$ cat src/rtl/wb_arbiter_pkg.sv
// Shared types and helpers for the two-master Wishbone arbiter.
//   arb_state_t          : arbiter FSM state (idle, owned by master 0, owned by master 1)
//   DefaultTimeoutCycles : default watchdog limit
//   rr_pick()            : round-robin owner choice from the request pair and the last owner
package wb_arbiter_pkg;

    typedef enum logic [1:0] {
        StIdle = 2'd0,
        StOwn0 = 2'd1,
        StOwn1 = 2'd2
    } arb_state_t;

    localparam int unsigned DefaultTimeoutCycles = 1024;

    // Returns the index of the master to grant. On a tie the master that did not
    // own the bus last wins. The result is meaningless when req is 00.
    function automatic logic rr_pick(input logic [1:0] req, input logic last_owner);
        logic owner;
        owner = 1'b0;
        case (req)
            2'b01:   owner = 1'b0;
            2'b10:   owner = 1'b1;
            2'b11:   owner = ~last_owner;
            default: owner = 1'b0;
        endcase
        return owner;
    endfunction

endpackage

$ cat src/rtl/wb_timeout_watchdog.sv
// Stall watchdog for the arbiter's slave port. Counts consecutive cycles in which the
// current owner strobes without an acknowledge and raises a one-cycle error pulse when
// the limit is reached, then starts counting again.
// Ports:
//   clk, rst_n : clock and synchronous active-low reset
//   cyc_i      : owner's bus tenure (low also means no owner / ownership change)
//   stb_i      : owner's raw strobe
//   ack_i      : slave acknowledge
//   err_o      : one-cycle error pulse (combinational, suppressed by ack)
module wb_timeout_watchdog #(
    parameter int unsigned TIMEOUT_CYCLES = 1024
) (
    input  logic clk,
    input  logic rst_n,
    input  logic cyc_i,
    input  logic stb_i,
    input  logic ack_i,
    output logic err_o
);

    localparam int unsigned CntW = (TIMEOUT_CYCLES > 2) ? $clog2(TIMEOUT_CYCLES) : 1;

    logic [CntW-1:0] count_q;
    logic [CntW-1:0] count_d;
    logic            stalled;

    // The owner's cyc drops on every cycle that leads to a state change, so gating with
    // cyc also clears the count across ownership changes.
    assign stalled = cyc_i & stb_i & ~ack_i;
    assign err_o   = stalled & (count_q == CntW'(TIMEOUT_CYCLES - 1));

    always_comb begin
        count_d = '0;
        if (stalled && !err_o) begin
            count_d = count_q + 1'b1;
        end
    end

    always_ff @(posedge clk) begin
        if (!rst_n) begin
            count_q <= '0;
        end else begin
            count_q <= count_d;
        end
    end

endmodule

$ cat src/rtl/wb_bus_arbiter.sv
// Two-master Wishbone classic arbiter in front of a single slave port.
// Master 0 is the processor core, master 1 a controller-side agent (DMA, debug loader).
// The slave is granted for a whole tenure (cyc high); ties alternate round-robin and a
// releasing owner hands over directly to a waiting master without an idle bubble.
// Optional stall watchdog: define WB_ARBITER_TIMEOUT_EN to enable it.
// Ports:
//   clk, rst_n          : clock and synchronous active-low reset
//   mN_cyc_i..mN_data_i : master N request side (N = 0, 1)
//   mN_data_o           : slave read data, routed to both masters
//   mN_ack_o, mN_err_o  : acknowledge / watchdog error to master N
//   s_*                 : slave port
//   grant_o             : one-hot current owner, 00 when idle
module wb_bus_arbiter
    import wb_arbiter_pkg::*;
#(
    parameter int unsigned ADDR_WIDTH     = 32,
    parameter int unsigned DATA_WIDTH     = 32,
    parameter int unsigned TIMEOUT_CYCLES = DefaultTimeoutCycles
) (
    input  logic                  clk,
    input  logic                  rst_n,

    input  logic                  m0_cyc_i,
    input  logic                  m0_stb_i,
    input  logic                  m0_we_i,
    input  logic [ADDR_WIDTH-1:0] m0_addr_i,
    input  logic [DATA_WIDTH-1:0] m0_data_i,
    output logic [DATA_WIDTH-1:0] m0_data_o,
    output logic                  m0_ack_o,
    output logic                  m0_err_o,

    input  logic                  m1_cyc_i,
    input  logic                  m1_stb_i,
    input  logic                  m1_we_i,
    input  logic [ADDR_WIDTH-1:0] m1_addr_i,
    input  logic [DATA_WIDTH-1:0] m1_data_i,
    output logic [DATA_WIDTH-1:0] m1_data_o,
    output logic                  m1_ack_o,
    output logic                  m1_err_o,

    output logic                  s_cyc_o,
    output logic                  s_stb_o,
    output logic                  s_we_o,
    output logic [ADDR_WIDTH-1:0] s_addr_o,
    output logic [DATA_WIDTH-1:0] s_data_o,
    input  logic [DATA_WIDTH-1:0] s_data_i,
    input  logic                  s_ack_i,

    output logic [1:0]            grant_o
);

    arb_state_t state_q;
    logic       last_owner_q;
    logic [1:0] grant_q;
    logic       wd_err;

    assign m0_data_o = s_data_i;
    assign m1_data_o = s_data_i;
    assign grant_o   = grant_q;

    // Ownership FSM. The grant is registered alongside the state.
    always_ff @(posedge clk) begin
        if (!rst_n) begin
            state_q      <= StIdle;
            last_owner_q <= 1'b1;
            grant_q      <= 2'b00;
        end else begin
            case (state_q)
                StIdle: begin
                    if (m0_cyc_i || m1_cyc_i) begin
                        if (rr_pick({m1_cyc_i, m0_cyc_i}, last_owner_q)) begin
                            state_q <= StOwn1;
                            grant_q <= 2'b10;
                        end else begin
                            state_q <= StOwn0;
                            grant_q <= 2'b01;
                        end
                    end
                end
                StOwn0: begin
                    if (!m0_cyc_i) begin
                        last_owner_q <= 1'b0;
                        if (m1_cyc_i) begin
                            state_q <= StOwn1;
                            grant_q <= 2'b10;
                        end else begin
                            state_q <= StIdle;
                            grant_q <= 2'b00;
                        end
                    end
                end
                StOwn1: begin
                    if (!m1_cyc_i) begin
                        last_owner_q <= 1'b1;
                        if (m0_cyc_i) begin
                            state_q <= StOwn0;
                            grant_q <= 2'b01;
                        end else begin
                            state_q <= StIdle;
                            grant_q <= 2'b00;
                        end
                    end
                end
                default: begin
                    state_q <= StIdle;
                    grant_q <= 2'b00;
                end
            endcase
        end
    end

    // Bus routing: the owner sees the slave, everything else is held at zero.
    always_comb begin
        s_cyc_o  = 1'b0;
        s_stb_o  = 1'b0;
        s_we_o   = 1'b0;
        s_addr_o = '0;
        s_data_o = '0;
        m0_ack_o = 1'b0;
        m0_err_o = 1'b0;
        m1_ack_o = 1'b0;
        m1_err_o = 1'b0;
        case (state_q)
            StOwn0: begin
                s_cyc_o  = m0_cyc_i;
                s_stb_o  = m0_stb_i & ~wd_err;
                s_we_o   = m0_we_i;
                s_addr_o = m0_addr_i;
                s_data_o = m0_data_i;
                m0_ack_o = s_ack_i;
                m0_err_o = wd_err;
            end
            StOwn1: begin
                s_cyc_o  = m1_cyc_i;
                s_stb_o  = m1_stb_i & ~wd_err;
                s_we_o   = m1_we_i;
                s_addr_o = m1_addr_i;
                s_data_o = m1_data_i;
                m1_ack_o = s_ack_i;
                m1_err_o = wd_err;
            end
            default: ;
        endcase
    end

`ifdef WB_ARBITER_TIMEOUT_EN
    logic own_cyc;
    logic own_stb;

    // Raw owner strobe, taken before the watchdog masks it to avoid a feedback path.
    always_comb begin
        own_cyc = 1'b0;
        own_stb = 1'b0;
        case (state_q)
            StOwn0: begin
                own_cyc = m0_cyc_i;
                own_stb = m0_stb_i;
            end
            StOwn1: begin
                own_cyc = m1_cyc_i;
                own_stb = m1_stb_i;
            end
            default: ;
        endcase
    end

    wb_timeout_watchdog #(
        .TIMEOUT_CYCLES (TIMEOUT_CYCLES)
    ) u_watchdog (
        .clk   (clk),
        .rst_n (rst_n),
        .cyc_i (own_cyc),
        .stb_i (own_stb),
        .ack_i (s_ack_i),
        .err_o (wd_err)
    );
`else
    assign wd_err = 1'b0;

    logic unused_timeout_cfg;
    assign unused_timeout_cfg = ^TIMEOUT_CYCLES;
`endif

endmodule

$ cat config.mk
export PLATFORM = ihp-sg13g2
export DESIGN_NAME = wb_bus_arbiter
export DESIGN_NICKNAME = d
export VERILOG_FILES = /design/src/rtl/wb_arbiter_pkg.sv /design/src/rtl/wb_timeout_watchdog.sv /design/src/rtl/wb_bus_arbiter.sv
export SDC_FILE = /design/constraint.sdc
export NUM_CORES = 1
export LEC_CHECK = 0
export ABC_AREA = 1
export BUFFER_PORTS_ARGS = -buffer_cell sg13g2_buf_4
export CAP_MARGIN = 5
export CORE_AREA = 25 25 116 119
export CTS_BUF_LIST = sg13g2_buf_8
export CTS_CLUSTER_DIAMETER = 120
export CTS_CLUSTER_SIZE = 5
export DETAILED_ROUTE_END_ITERATION = 10
export DIE_AREA = 0 0 141 144
export PLACE_DENSITY_LB_ADDON = 0.1
export SLEW_MARGIN = 30
export SYNTH_ARGS = -nofsm -noshare
export SYNTH_HDL_FRONTEND = slang
export SYNTH_SLANG_ARGS = --single-unit
$ cat constraint.sdc
create_clock -name clk -period 2.08 [get_ports clk]
set_clock_uncertainty 0.05 [all_clocks]
set_input_delay 0.52 -clock clk [delete_from_list [all_inputs] [get_ports clk]]
set_output_delay 0.52 -clock clk [all_outputs]
set_load 0.05 [all_outputs]
Yosys cells after proc, flatten, opt, wreduce, memory -nomap -nowiden. Cells that the tools add are included. Widths: inputs -> output; s select.

Flip-flop bits (word level): 3. Input bits: 169. Output and inout bits: 137. Word-level logic and storage cells: 36.

Eq/ne operators: 7. Mux-type cells: 21. Bitwise logic cells: 1. Reductions and logical operators: 5.

Operators by type and width (number): $pmux 32 s2 (2); $mux 2 (5); $pmux 1 s2 (5); $mux 1 (8); $eq 2x2->1 const B (3); $ne 2x2->1 const B (3); $pmux 2 s3 (1); $reduce_and 3->1 (2); $eq 2x1->1 const B (1); $logic_not 2->1 (1); $reduce_bool 2->1 (1); $logic_or 1x1->1 (1); $not 1->1 (1).

Depth between registers and ports, before layout. Gate-level depths: netlist (run 1).

Depth after elaboration: 8. Gate-level depth with buffers: 6. Mapped depth without buffers: 6.

Worst setup path after synthesis (run 1). Ideal clock, no wire load.

Kind: register -> output. Start: register, netlist name grant_o[0]. End: output s_addr_o[12]. Arrival time: 1.133 ns. Required time: 1.510 ns. Setup slack: 0.377 ns. Cell stages (with the launch flop): 5. Buffers on the path: 2. Cell sequence: dfrbpq_1 > nand2_2 > buf_4 > buf_2 > o21ai_1.

RTL lines: end, declared (line wb_bus_arbiter.sv:44) `output logic [ADDR_WIDTH-1:0] s_addr_o,`.

==> run_results.csv, run 1 <==
group,metric,value,unit
status,status,"completed",
clock_tree,clock_sinks,3,
timing,tightest_slew,0.175,ns
timing,period_needed,1.74,ns
clock_tree,htree_levels,1,
floorplanning,chipHeight,144,µm
worst_setup_path,worst_path_max_delay_cell,"dfrbpq_1",
worst_setup_path,cpPeakStageDelay,0.22,ns
hold_path,hp-class,"reg -> reg",
timing,drv_fanout,0,
detailed_routing,drtAntennaViolNets,0,
pwr,vdd_drop_max,0.00387,V
floorplanning,die-area,20300,µm²
synthesis,synth_xor_area_share,0,%
clock_tree,postCtsSetupRepairBufs,0,
clock_tree,cts-root-buf,"buf_8",
synthesis,syn_inst,313,
synthesis,ys_seq_elements,3,
grt,grt_max_degree,9,
worst_setup_path,start_kind,"flop",
detailed_routing,routed-wl-metal4,168,µm
worst_setup_path,cp_max_fo,8,
pwr,powerDensity,227,nW/µm²
detailed_routing,metal3_length,5.52,mm
timing,setup_violations,0,
worst_setup_path,cpMostUsedCell,"buf_1",
synthesis,synth_comb_area_leader,"buffers and inverters",
finish,antenna_cells,0,
worst_setup_path,crit_type,"reg -> out",
job,cap_violations,0,
worst_setup_path,crit_arrival,1.17,ns
clock_tree,clk_pin_slew,0.02,ns
floorplanning,ioPinCount,306,
place,place.detailed.instances,465,
detailed_routing,drcViolationCount,0,
worst_setup_path,critical_path.cell_chain,"inv_2 > nor2_2 > buf_1 > buf_1 > nand2_1 > o21ai_1 > buf_4",
detailed_routing,dr.pass1.iters,4,
pwr,power,1.15,mW
clock_tree,tritoncts,"built",
detailed_routing,vias,2106,
clock_tree,cts_buffers,3,
grt,grt_antenna_before_repair,0,
place,place_hpwl,12.2,mm
floorplanning,die_w,141,µm
finish,layout.cells.non_filler,469,
timing,drv_slew,0,
detailed_routing,wirelength,13.0,mm
synthesis,synth-compound-area-share,25.5,%
worst_setup_path,required,1.51,ns
floorplanning,core_area,8190,µm²
detailed_routing,drt-metal2-wl,7.32,mm
finish,layout-drive-gt1-share,45.6,%
clock_tree,cts_resized,0,
floorplanning,initial_core_util,30.4,%
timing,rsz0062_at_grt,"false",
timing,setup-tns-final,0,ns
synthesis,syn_area,2490,µm²
worst_setup_path,endpoint_kind,"output port",
place,numPortBuffers,207,
synthesis,synth_cell_type_count,18,
synthesis,synthMuxAreaShare,0,%
place,routabilityCongestion,0.625,
finish,nets,639,
synthesis,ys_warn_count,1,
finish,areaGrowthSynthToFinish,105,%
grt,grt_pass1_vias,2176,
grt,grt_pass1_wl,18.0,mm
detailed_routing,viasPerCell,4.49,
detailed_routing,routedWlPerCell,27.7,µm
floorplanning,taps,0,
detailed_routing,drt_iter0_drc,114,
timing,hold_viol_final,0,
timing,period_share,83.8,%
clock_tree,ctsLongestPathBuffers,2,
timing,clock.fmax,574,MHz
grt,overflow,0,
clock_tree,insertion_delay,0.12,ns
grt,grtUsageTotal,8.47,%
floorplanning,fp-row-count,24,
synthesis,synth_area_per_cell,7.94,µm²
synthesis,ys_seq_area_share,5.91,%
synthesis,yosys.area_share.simple,26.1,%
timing,relSlewSlack,93.0,%
clock_tree,hold_buffers,0,
pwr,power.leakage,244,nW
## path summary, 6_finish.rpt
path	slack (ns)	startpoint	cells past startpoint	endpoint
max	0.34	grant_o[1]	7	s_stb_o
min	0.24	last_owner_q	2	last_owner_q
max reg2reg	1.04	grant_o[1]	7	grant_o[0]
min reg2reg	0.24	last_owner_q	2	last_owner_q
## worst max-delay path: cells and delay by family, from the launching register on
family          cells  cell delay, ns
buf+inv             4            0.56
flops               1            0.22
simple gates        2            0.21
compound gates      1            0.05
## state kept, by name (all words and copies together), names as in the netlist
signal / flops
grant_o: 2
last_owner_q: 1
## through the flow
stage                     utilization (%)  area (µm²)  setup WS, ns  hold slack, ns
final                                62.3        5100         0.338           0.244
after floorplan                         -        2510         0.377           0.218
after CTS                            62.3        5100         0.306           0.245
after global placement               61.3        5020         0.487           0.229
after detailed placement             61.3        5020         0.442           0.239
after global routing                 62.3        5100         0.200           0.262
## cells by family (layout without fill, tap and decap cells)
logic type	after synthesis	count (layout)
other	2	5
buffers and inverters	151	304
DFF	3	3
and+or+nand+nor	87	87
AOI/OAI and AO/OA	70	70
## final cells by class
cell class | instances | area (µm²)
timing repair buffer | 229 | 3170
fill | 488 | 3090
multi-input combinational | 157 | 1280
inverter | 71 | 388
sequential | 3 | 147
clock buffer | 3 | 70.8
tie | 5 | 36.3
clock inverter | 1 | 5.44
## routing by layer
metal | vias to the layer above | part of all wire, % | GRT usage [%]
Metal1 | 1173 | - | -
Metal5 | - | 0 | 0
Metal3 | 20 | 42 | 13.0
Metal2 | 913 | 56 | 21.7
Metal4 | 0 | 1.3 | 0.0887
## report_power, final
group	total [mW]	switching (mW)	internal [mW]
registers	0.0925	0.00662	0.0859
logic	0.922	0.556	0.366
clock network	0.141	0.0334	0.107
## cell usage in the layout, fill, tap and decap left out
| cell | count |
|---|---|
| nand2_2 | 1 |
| inv_2 | 1 |
| tiehi | 3 |
| dfrbpq_1 | 3 |
| nor2_1 | 4 |
| a21oi_1 | 3 |
| buf_8 | 3 |
| buf_1 | 21 |
| nand3_1 | 2 |
| buf_2 | 1 |
| nor2_2 | 1 |
| nand2_1 | 76 |
| inv_1 | 71 |
| nor3_1 | 2 |
| o21ai_1 | 67 |
| buf_4 | 207 |
| tielo | 2 |
| nor2b_1 | 1 |
## synth_stat cells, drive strengths merged
library cell | n | share of area, %
inv | 71 | 16
dfrbpq | 3 | 5.9
nor2b | 1 | 0.36
nor3 | 2 | 0.73
a21oi | 3 | 1.1
tiehi | 1 | 0.29
tielo | 1 | 0.29
o21ai | 67 | 24
buf | 80 | 26
nor2 | 5 | 1.6
nand2 | 77 | 23
nand3 | 2 | 0.73
Power figures use the tool's default switching activity.
==> inputs of run 2 (changes only) <==
--- a/config.mk
+++ b/config.mk
@@ -8,12 +8,12 @@
 export ABC_AREA = 1
 export BUFFER_PORTS_ARGS = -buffer_cell sg13g2_buf_4
 export CAP_MARGIN = 5
-export CORE_AREA = 25 25 116 119
+export CORE_AREA = 25 25 124 127
 export CTS_BUF_LIST = sg13g2_buf_8
 export CTS_CLUSTER_DIAMETER = 120
 export CTS_CLUSTER_SIZE = 5
 export DETAILED_ROUTE_END_ITERATION = 10
-export DIE_AREA = 0 0 141 144
+export DIE_AREA = 0 0 149 152
 export PLACE_DENSITY_LB_ADDON = 0.1
 export SLEW_MARGIN = 30
 export SYNTH_ARGS = -nofsm -noshare
==> constraint.sdc (replaced) <==
create_clock -name clk -period 1.6 [get_ports clk]
set_clock_uncertainty 0.05 [all_clocks]
set_input_delay 0.4 -clock clk [delete_from_list [all_inputs] [get_ports clk]]
set_output_delay 0.4 -clock clk [all_outputs]
set_load 0.05 [all_outputs]
==> run 2 against run 1 <==
Combinational power rose by 37%. Sequential cell count did not move. Power rose by 34%. Sequential share of layout area decreased by 0.090 points. Via count down 0.62%. Core utilization shrank 7.9 points. Clock power rose by 23%. Routed wire length is 1.8% lower. Sequential power increased by 28%. Cell count increased by 0.85%. Clock-buffer cell count is the same.
==> run_results.csv, run 2 (synthesis results as in run 1) <==
group,metric,value,unit
worst_setup_path,crit_type,"reg -> out",
clock_tree,ctsLongestPathBuffers,2,
clock_tree,insertion_delay,0.12,ns
detailed_routing,routed-wl-metal4,36,µm
hold_path,hold_end,"last_owner_q",
detailed_routing,drt_iter0_drc,86,
finish,layout-drive-gt1-share,48.4,%
place,place_area,5140,µm²
worst_setup_path,start_kind,"flop",
floorplanning,taps,0,
floorplanning,fp-row-count,26,
finish,antenna_cells,0,
place,numPortBuffers,207,
timing,relSlewSlack,93.6,%
pwr,power.leakage,326,nW
worst_setup_path,critical_path.cell_chain,"inv_2 > nor2_2 > buf_4 > buf_2 > nand2_1 > o21ai_1 > buf_4",
hold_path,hp-class,"reg -> reg",
timing,holdWs,0.244,ns
floorplanning,chipHeight,152,µm
timing,drv_fanout,0,
finish,mostFrequentLayoutCell,"buf_4",
grt,grt_pass1_vias,2091,
grt,grt_antenna_before_repair,0,
detailed_routing,routedWlPerCell,27.0,µm
worst_setup_path,cp_max_fo,8,
pwr,vdd_drop_max,0.00449,V
worst_setup_path,startpoint,"grant_o[1]",
pwr,powerDensity,294,nW/µm²
detailed_routing,metal3_length,5.26,mm
clock_tree,tritoncts,"built",
timing,tightest_slew,0.161,ns
worst_setup_path,r2r-start,"grant_o[1]",
status,status,"completed",
timing,period_needed,1.49,ns
detailed_routing,drt-metal2-wl,7.47,mm
finish,final_cell_mix,"216 x buf_4, 76 x nand2_1, 71 x inv_1",
grt,grtUsageTotal,7.23,%
worst_setup_path,cpMostUsedCell,"buf_4",
timing,hold_viol_final,0,
hold_path,whs_path_depth,2,
floorplanning,ioPinCount,306,
timing,drv_slew,0,
floorplanning,die_w,149,µm
detailed_routing,dr.pass1.iters,4,
floorplanning,die-area,22600,µm²
worst_setup_path,endpoint_kind,"output port",
worst_setup_path,worst_path_max_delay_cell,"dfrbpq_1",
job,cap_violations,0,
timing,setup_violations,0,
grt,grt_pass1_wl,17.4,mm
worst_setup_path,rrSetupSlack,0.63,ns
clock_tree,clock_sinks,3,
place,place_hpwl,12.0,mm
finish,stdcell_area,5260,µm²
finish,nets,643,
hold_path,hp-start,"last_owner_q",
worst_setup_path,required,1.15,ns
floorplanning,initial_core_util,25.7,%
place,routabilityCongestion,0.616,
clock_tree,clk_pin_slew,0.02,ns
floorplanning,core_area,9670,µm²
detailed_routing,wirelength,12.8,mm
detailed_routing,drtAntennaViolNets,0,
pwr,power,1.55,mW
timing,period_share,93.1,%
clock_tree,cts-root-buf,"buf_8",
clock_tree,cts_buffers,3,
finish,largest_reg_flops,2,
finish,areaGrowthSynthToFinish,112,%
detailed_routing,viasPerCell,4.42,
worst_setup_path,crit_arrival,1.04,ns
worst_setup_path,r2r_end,"grant_o[0]",
clock_tree,htree_levels,1,
timing,clock.fmax,672,MHz
detailed_routing,drcViolationCount,0,
detailed_routing,vias,2093,
grt,overflow,0,
worst_setup_path,cpPeakStageDelay,0.23,ns
worst_setup_path,reg2reg_depth,7,
grt,grt_max_degree,9,
clock_tree,hold_buffers,0,
## run 2: cell count changes in the layout (fill, tap and decap cells not counted), sizes merged
cell,previous run,this run
buf,232,236
## run 2: layout make-up
cell class,count,area (µm²)
Inverter,71,388
Clock buffer,3,70.8
Fill cell,608,4410
Multi-Input combinational cell,157,1280
Timing Repair Buffer,233,3330
Sequential cell,3,147
Tie cell,5,36.3
Clock inverter,1,5.44
## run 2: worst max path at each step
| stage | end | depth (start not counted) |
|---|---|---|
| after floorplan | s_addr_o[12] | 4 |
| after global placement | s_addr_o[11] | 7 |
| final | s_addr_o[20] | 7 |
| after CTS | s_addr_o[20] | 7 |
| after detailed placement | s_addr_o[20] | 7 |
| after global routing | s_data_o[0] | 7 |
## run 2: per-stage QoR
| stage | setup WS (ns) | util, % | TNS [ns] | cells |
|---|---|---|---|---|
| 2_1_floorplan | 0.0173 | - | 0 | 316 |
| 3_3_place_gp | 0.191 | 53.1 | 0 | 464 |
| 3_5_place_dp | 0.131 | 53.1 | 0 | 464 |
| 4_1_cts | 0.000563 | 53.9 | 0 | 468 |
| 5_1_grt | -0.00291 | 54.4 | -0.00291 | 473 |
| 6_report | 0.111 | 54.4 | 0 | 473 |
## run 2: where the power goes
group          switching, mW  total, mW  internal [mW]
combinational          0.733       1.26          0.522
sequential           0.00598      0.118          0.112
clock                 0.0342      0.173          0.139
total                  0.773       1.55          0.772
## run 2: repair_timing
action	in CTS	in global routing
resized for setup	0	3
setup buffers	0	5
setup endpoints to repair	0	26
## run 2: worst max-delay path: cells and delay by family (launching register included)
family / cells / cell delay (ns)
buffers and inverters: 4 / 0.47
AOI/OAI and AO/OA: 1 / 0.05
DFF: 1 / 0.23
and+or+nand+nor: 2 / 0.17
## run 2: routing by layer
metal	GRT usage [%]	up-vias	part of all wire (%)
Metal1	-	1180	-
Metal2	18.8	897	58
Metal3	10.8	16	41
Metal4	0.0792	0	0.28
Metal5	0	-	0
==> inputs of run 3 (changes only) <==
--- a/config.mk
+++ b/config.mk
@@ -6,14 +6,14 @@
 export NUM_CORES = 1
 export LEC_CHECK = 0
 export ABC_AREA = 1
-export BUFFER_PORTS_ARGS = -buffer_cell sg13g2_buf_4
 export CAP_MARGIN = 5
-export CORE_AREA = 25 25 124 127
+export CORE_AREA = 25 25 105 108
 export CTS_BUF_LIST = sg13g2_buf_8
 export CTS_CLUSTER_DIAMETER = 120
 export CTS_CLUSTER_SIZE = 5
 export DETAILED_ROUTE_END_ITERATION = 10
-export DIE_AREA = 0 0 149 152
+export DIE_AREA = 0 0 130 133
+export DONT_BUFFER_PORTS = 1
 export PLACE_DENSITY_LB_ADDON = 0.1
 export SLEW_MARGIN = 30
 export SYNTH_ARGS = -nofsm -noshare
==> constraint.sdc (replaced) <==
create_clock -name clk -period 1.8 [get_ports clk]
set_clock_uncertainty 0.05 [all_clocks]
set_input_delay 0.45 -clock clk [delete_from_list [all_inputs] [get_ports clk]]
set_output_delay 0.45 -clock clk [all_outputs]
set_load 0.05 [all_outputs]
==> run 3 against run 2 <==
Global-route usage increased by 1.1 points. Clock power is 10% lower. Routed wire length is 12% lower. Non-clock buffer count down 140. Sequential cell count did not move. Hold slack got worse by 0.0028 ns. Die area is 24% lower.
==> run_results.csv, run 3 (synthesis results as in run 1) <==
group,metric,value,unit
clock_tree,insertion_delay,0.12,ns
status,status,"completed",
grt,metal2_usage,21.5,%
clock_tree,tritoncts,"built",
pwr,p_clk_share,11.8,%
floorplanning,die_w,130,µm
detailed_routing,wirelength,11.3,mm
worst_setup_path,crit_arrival,1.10,ns
hold_path,hp-class,"reg -> reg",
pwr,switching_share,52.0,%
grt,gr-usage-metal3,12.8,%
pwr,power,1.31,mW
detailed_routing,drcViolationCount,0,
grt,metal4_usage,0.160,%
grt,grt_pass1_wl,15.3,mm
place,numPortBuffers,0,
pwr,p_switching,0.683,mW
detailed_routing,vias,1756,
timing,setup_slack,0.200,ns
worst_setup_path,worst_path_max_delay_cell,"dfrbpq_1",
pwr,p_comb_share,80.3,%
worst_setup_path,start_kind,"flop",
timing,tightest_slew,0.337,ns
finish,antenna_cells,0,
worst_setup_path,critical_path.cell_chain,"inv_2 > nor2_2 > buf_8 > buf_1 > nand2_1 > o21ai_1 > buf_2",
grt,grt_pass1_vias,1807,
worst_setup_path,path_buf_inv,4,
clock_tree,cts_resized,0,
clock_tree,cts_buffers,3,
worst_setup_path,crit_family,"buffers and inverters",
grt,overflow,0,
pwr,vdd_drop_max,0.00862,V
detailed_routing,drt_iter0_drc,134,
timing,setup_violations,0,
worst_setup_path,crit_type,"reg -> out",
clock_tree,hold_buffers,0,
detailed_routing,viasPerCell,5.27,
clock_tree,clk_pin_slew,0.02,ns
timing,period_share,88.9,%
clock_tree,clock_sinks,3,
finish,areaGrowthSynthToFinish,40.0,%
pwr,powerDensity,378,nW/µm²
clock_tree,htree_levels,1,
floorplanning,taps,0,
floorplanning,ioPinCount,306,
floorplanning,chipHeight,133,µm
worst_setup_path,cpPeakStageDelay,0.18,ns
finish,mostFrequentLayoutCell,"nand2_1",
pwr,p_int,0.631,mW
timing,period_needed,1.60,ns
detailed_routing,drtAntennaViolNets,0,
worst_setup_path,required,1.30,ns
clock_tree,ctsLongestPathBuffers,2,
job,cap_violations,0,
floorplanning,fp-row-count,21,
pwr,power.leakage,212,nW
timing,relSlewSlack,86.6,%
timing,drv_fanout,0,
finish,final_cell_mix,"76 x nand2_1, 71 x inv_1, 67 x o21ai_1",
finish,largest_reg_flops,2,
place,place_hpwl,10.5,mm
timing,rsz0062_at_grt,"false",
timing,setup-tns-final,0,ns
pwr,p_seq_share,7.9,%
floorplanning,core_area,6290,µm²
grt,grtUsageTotal,8.33,%
timing,drv_slew,0,
detailed_routing,dr.pass1.iters,4,
finish,layout-drive-gt1-share,22.2,%
worst_setup_path,cp_max_fo,8,
clock_tree,postCtsSetupRepairBufs,0,
place,dp_slack,0.320,ns
clock_tree,cts-root-buf,"buf_8",
detailed_routing,routedWlPerCell,33.8,µm
timing,hold_viol_final,0,
finish,nets,503,
place,routabilityCongestion,0.601,
floorplanning,die-area,17300,µm²
grt,grt_antenna_before_repair,0,
timing,clock.fmax,625,MHz
grt,grt_max_degree,9,
floorplanning,initial_core_util,39.5,%
worst_setup_path,endpoint_kind,"output port",
grt,busiest_layer,"Metal2",
-- run 3: changes by cell type in the layout (fill, tap and decap cells not counted) --
| cell | change |
|---|---|
| buf_8 | +47 |
| buf_1 | +15 |
| buf_4 | -214 |
| buf_2 | +12 |
-- run 3: tightest hold or removal path, cell delays in order, from the launching register on --
cell and delay, ns:
dfrbpq_1 0.17, o21ai_1 0.04, nand2_1 0.04
-- run 3: metrics by stage --
stage	utilization, %	cells	instance area, µm²	hold WS [ns]
global route	55.4	333	3480	0.273
global placement	54.1	329	3400	0.232
finish	55.4	333	3480	0.241
floorplan	-	316	2510	0.218
CTS	55.4	333	3480	0.249
detailed placement	54.1	329	3400	0.244
-- run 3: cell type report --
class / instances / area (µm²)
inverters: 71 / 388
tie cells: 5 / 36.3
fillers: 391 / 2810
repair buffers: 93 / 1550
clock buffers: 3 / 70.8
multi-input cells: 157 / 1280
clock inverters: 1 / 5.44
flip-flops and latches: 3 / 147
-- run 3: metal layers --
| metal | wire (µm) | part of all wire (%) |
|---|---|---|
| Metal5 | 0 | 0 |
| Metal4 | 143 | 1.3 |
| Metal2 | 6390 | 57 |
| Metal3 | 4730 | 42 |
-- run 3: worst paths after layout --
check / from / to / slack, ns / cells past startpoint
worst max-delay path: grant_o[1] / s_addr_o[30] / 0.20 / 7
worst min-delay path: last_owner_q / last_owner_q / 0.24 / 2
worst max register to register: grant_o[0] / grant_o[0] / 0.37 / 7
worst min register to register: last_owner_q / last_owner_q / 0.24 / 2
-- run 3: power groups by stage --
stage          Sequential [mW]  Clock [mW]  Combinational [mW]
2_1_floorplan            0.116           0               0.726
3_3_place_gp             0.103           0                1.05
3_5_place_dp             0.104           0                1.06
4_1_cts                  0.103       0.156                1.06
5_1_grt                  0.104       0.162                1.11
6_report                 0.103       0.155                1.06
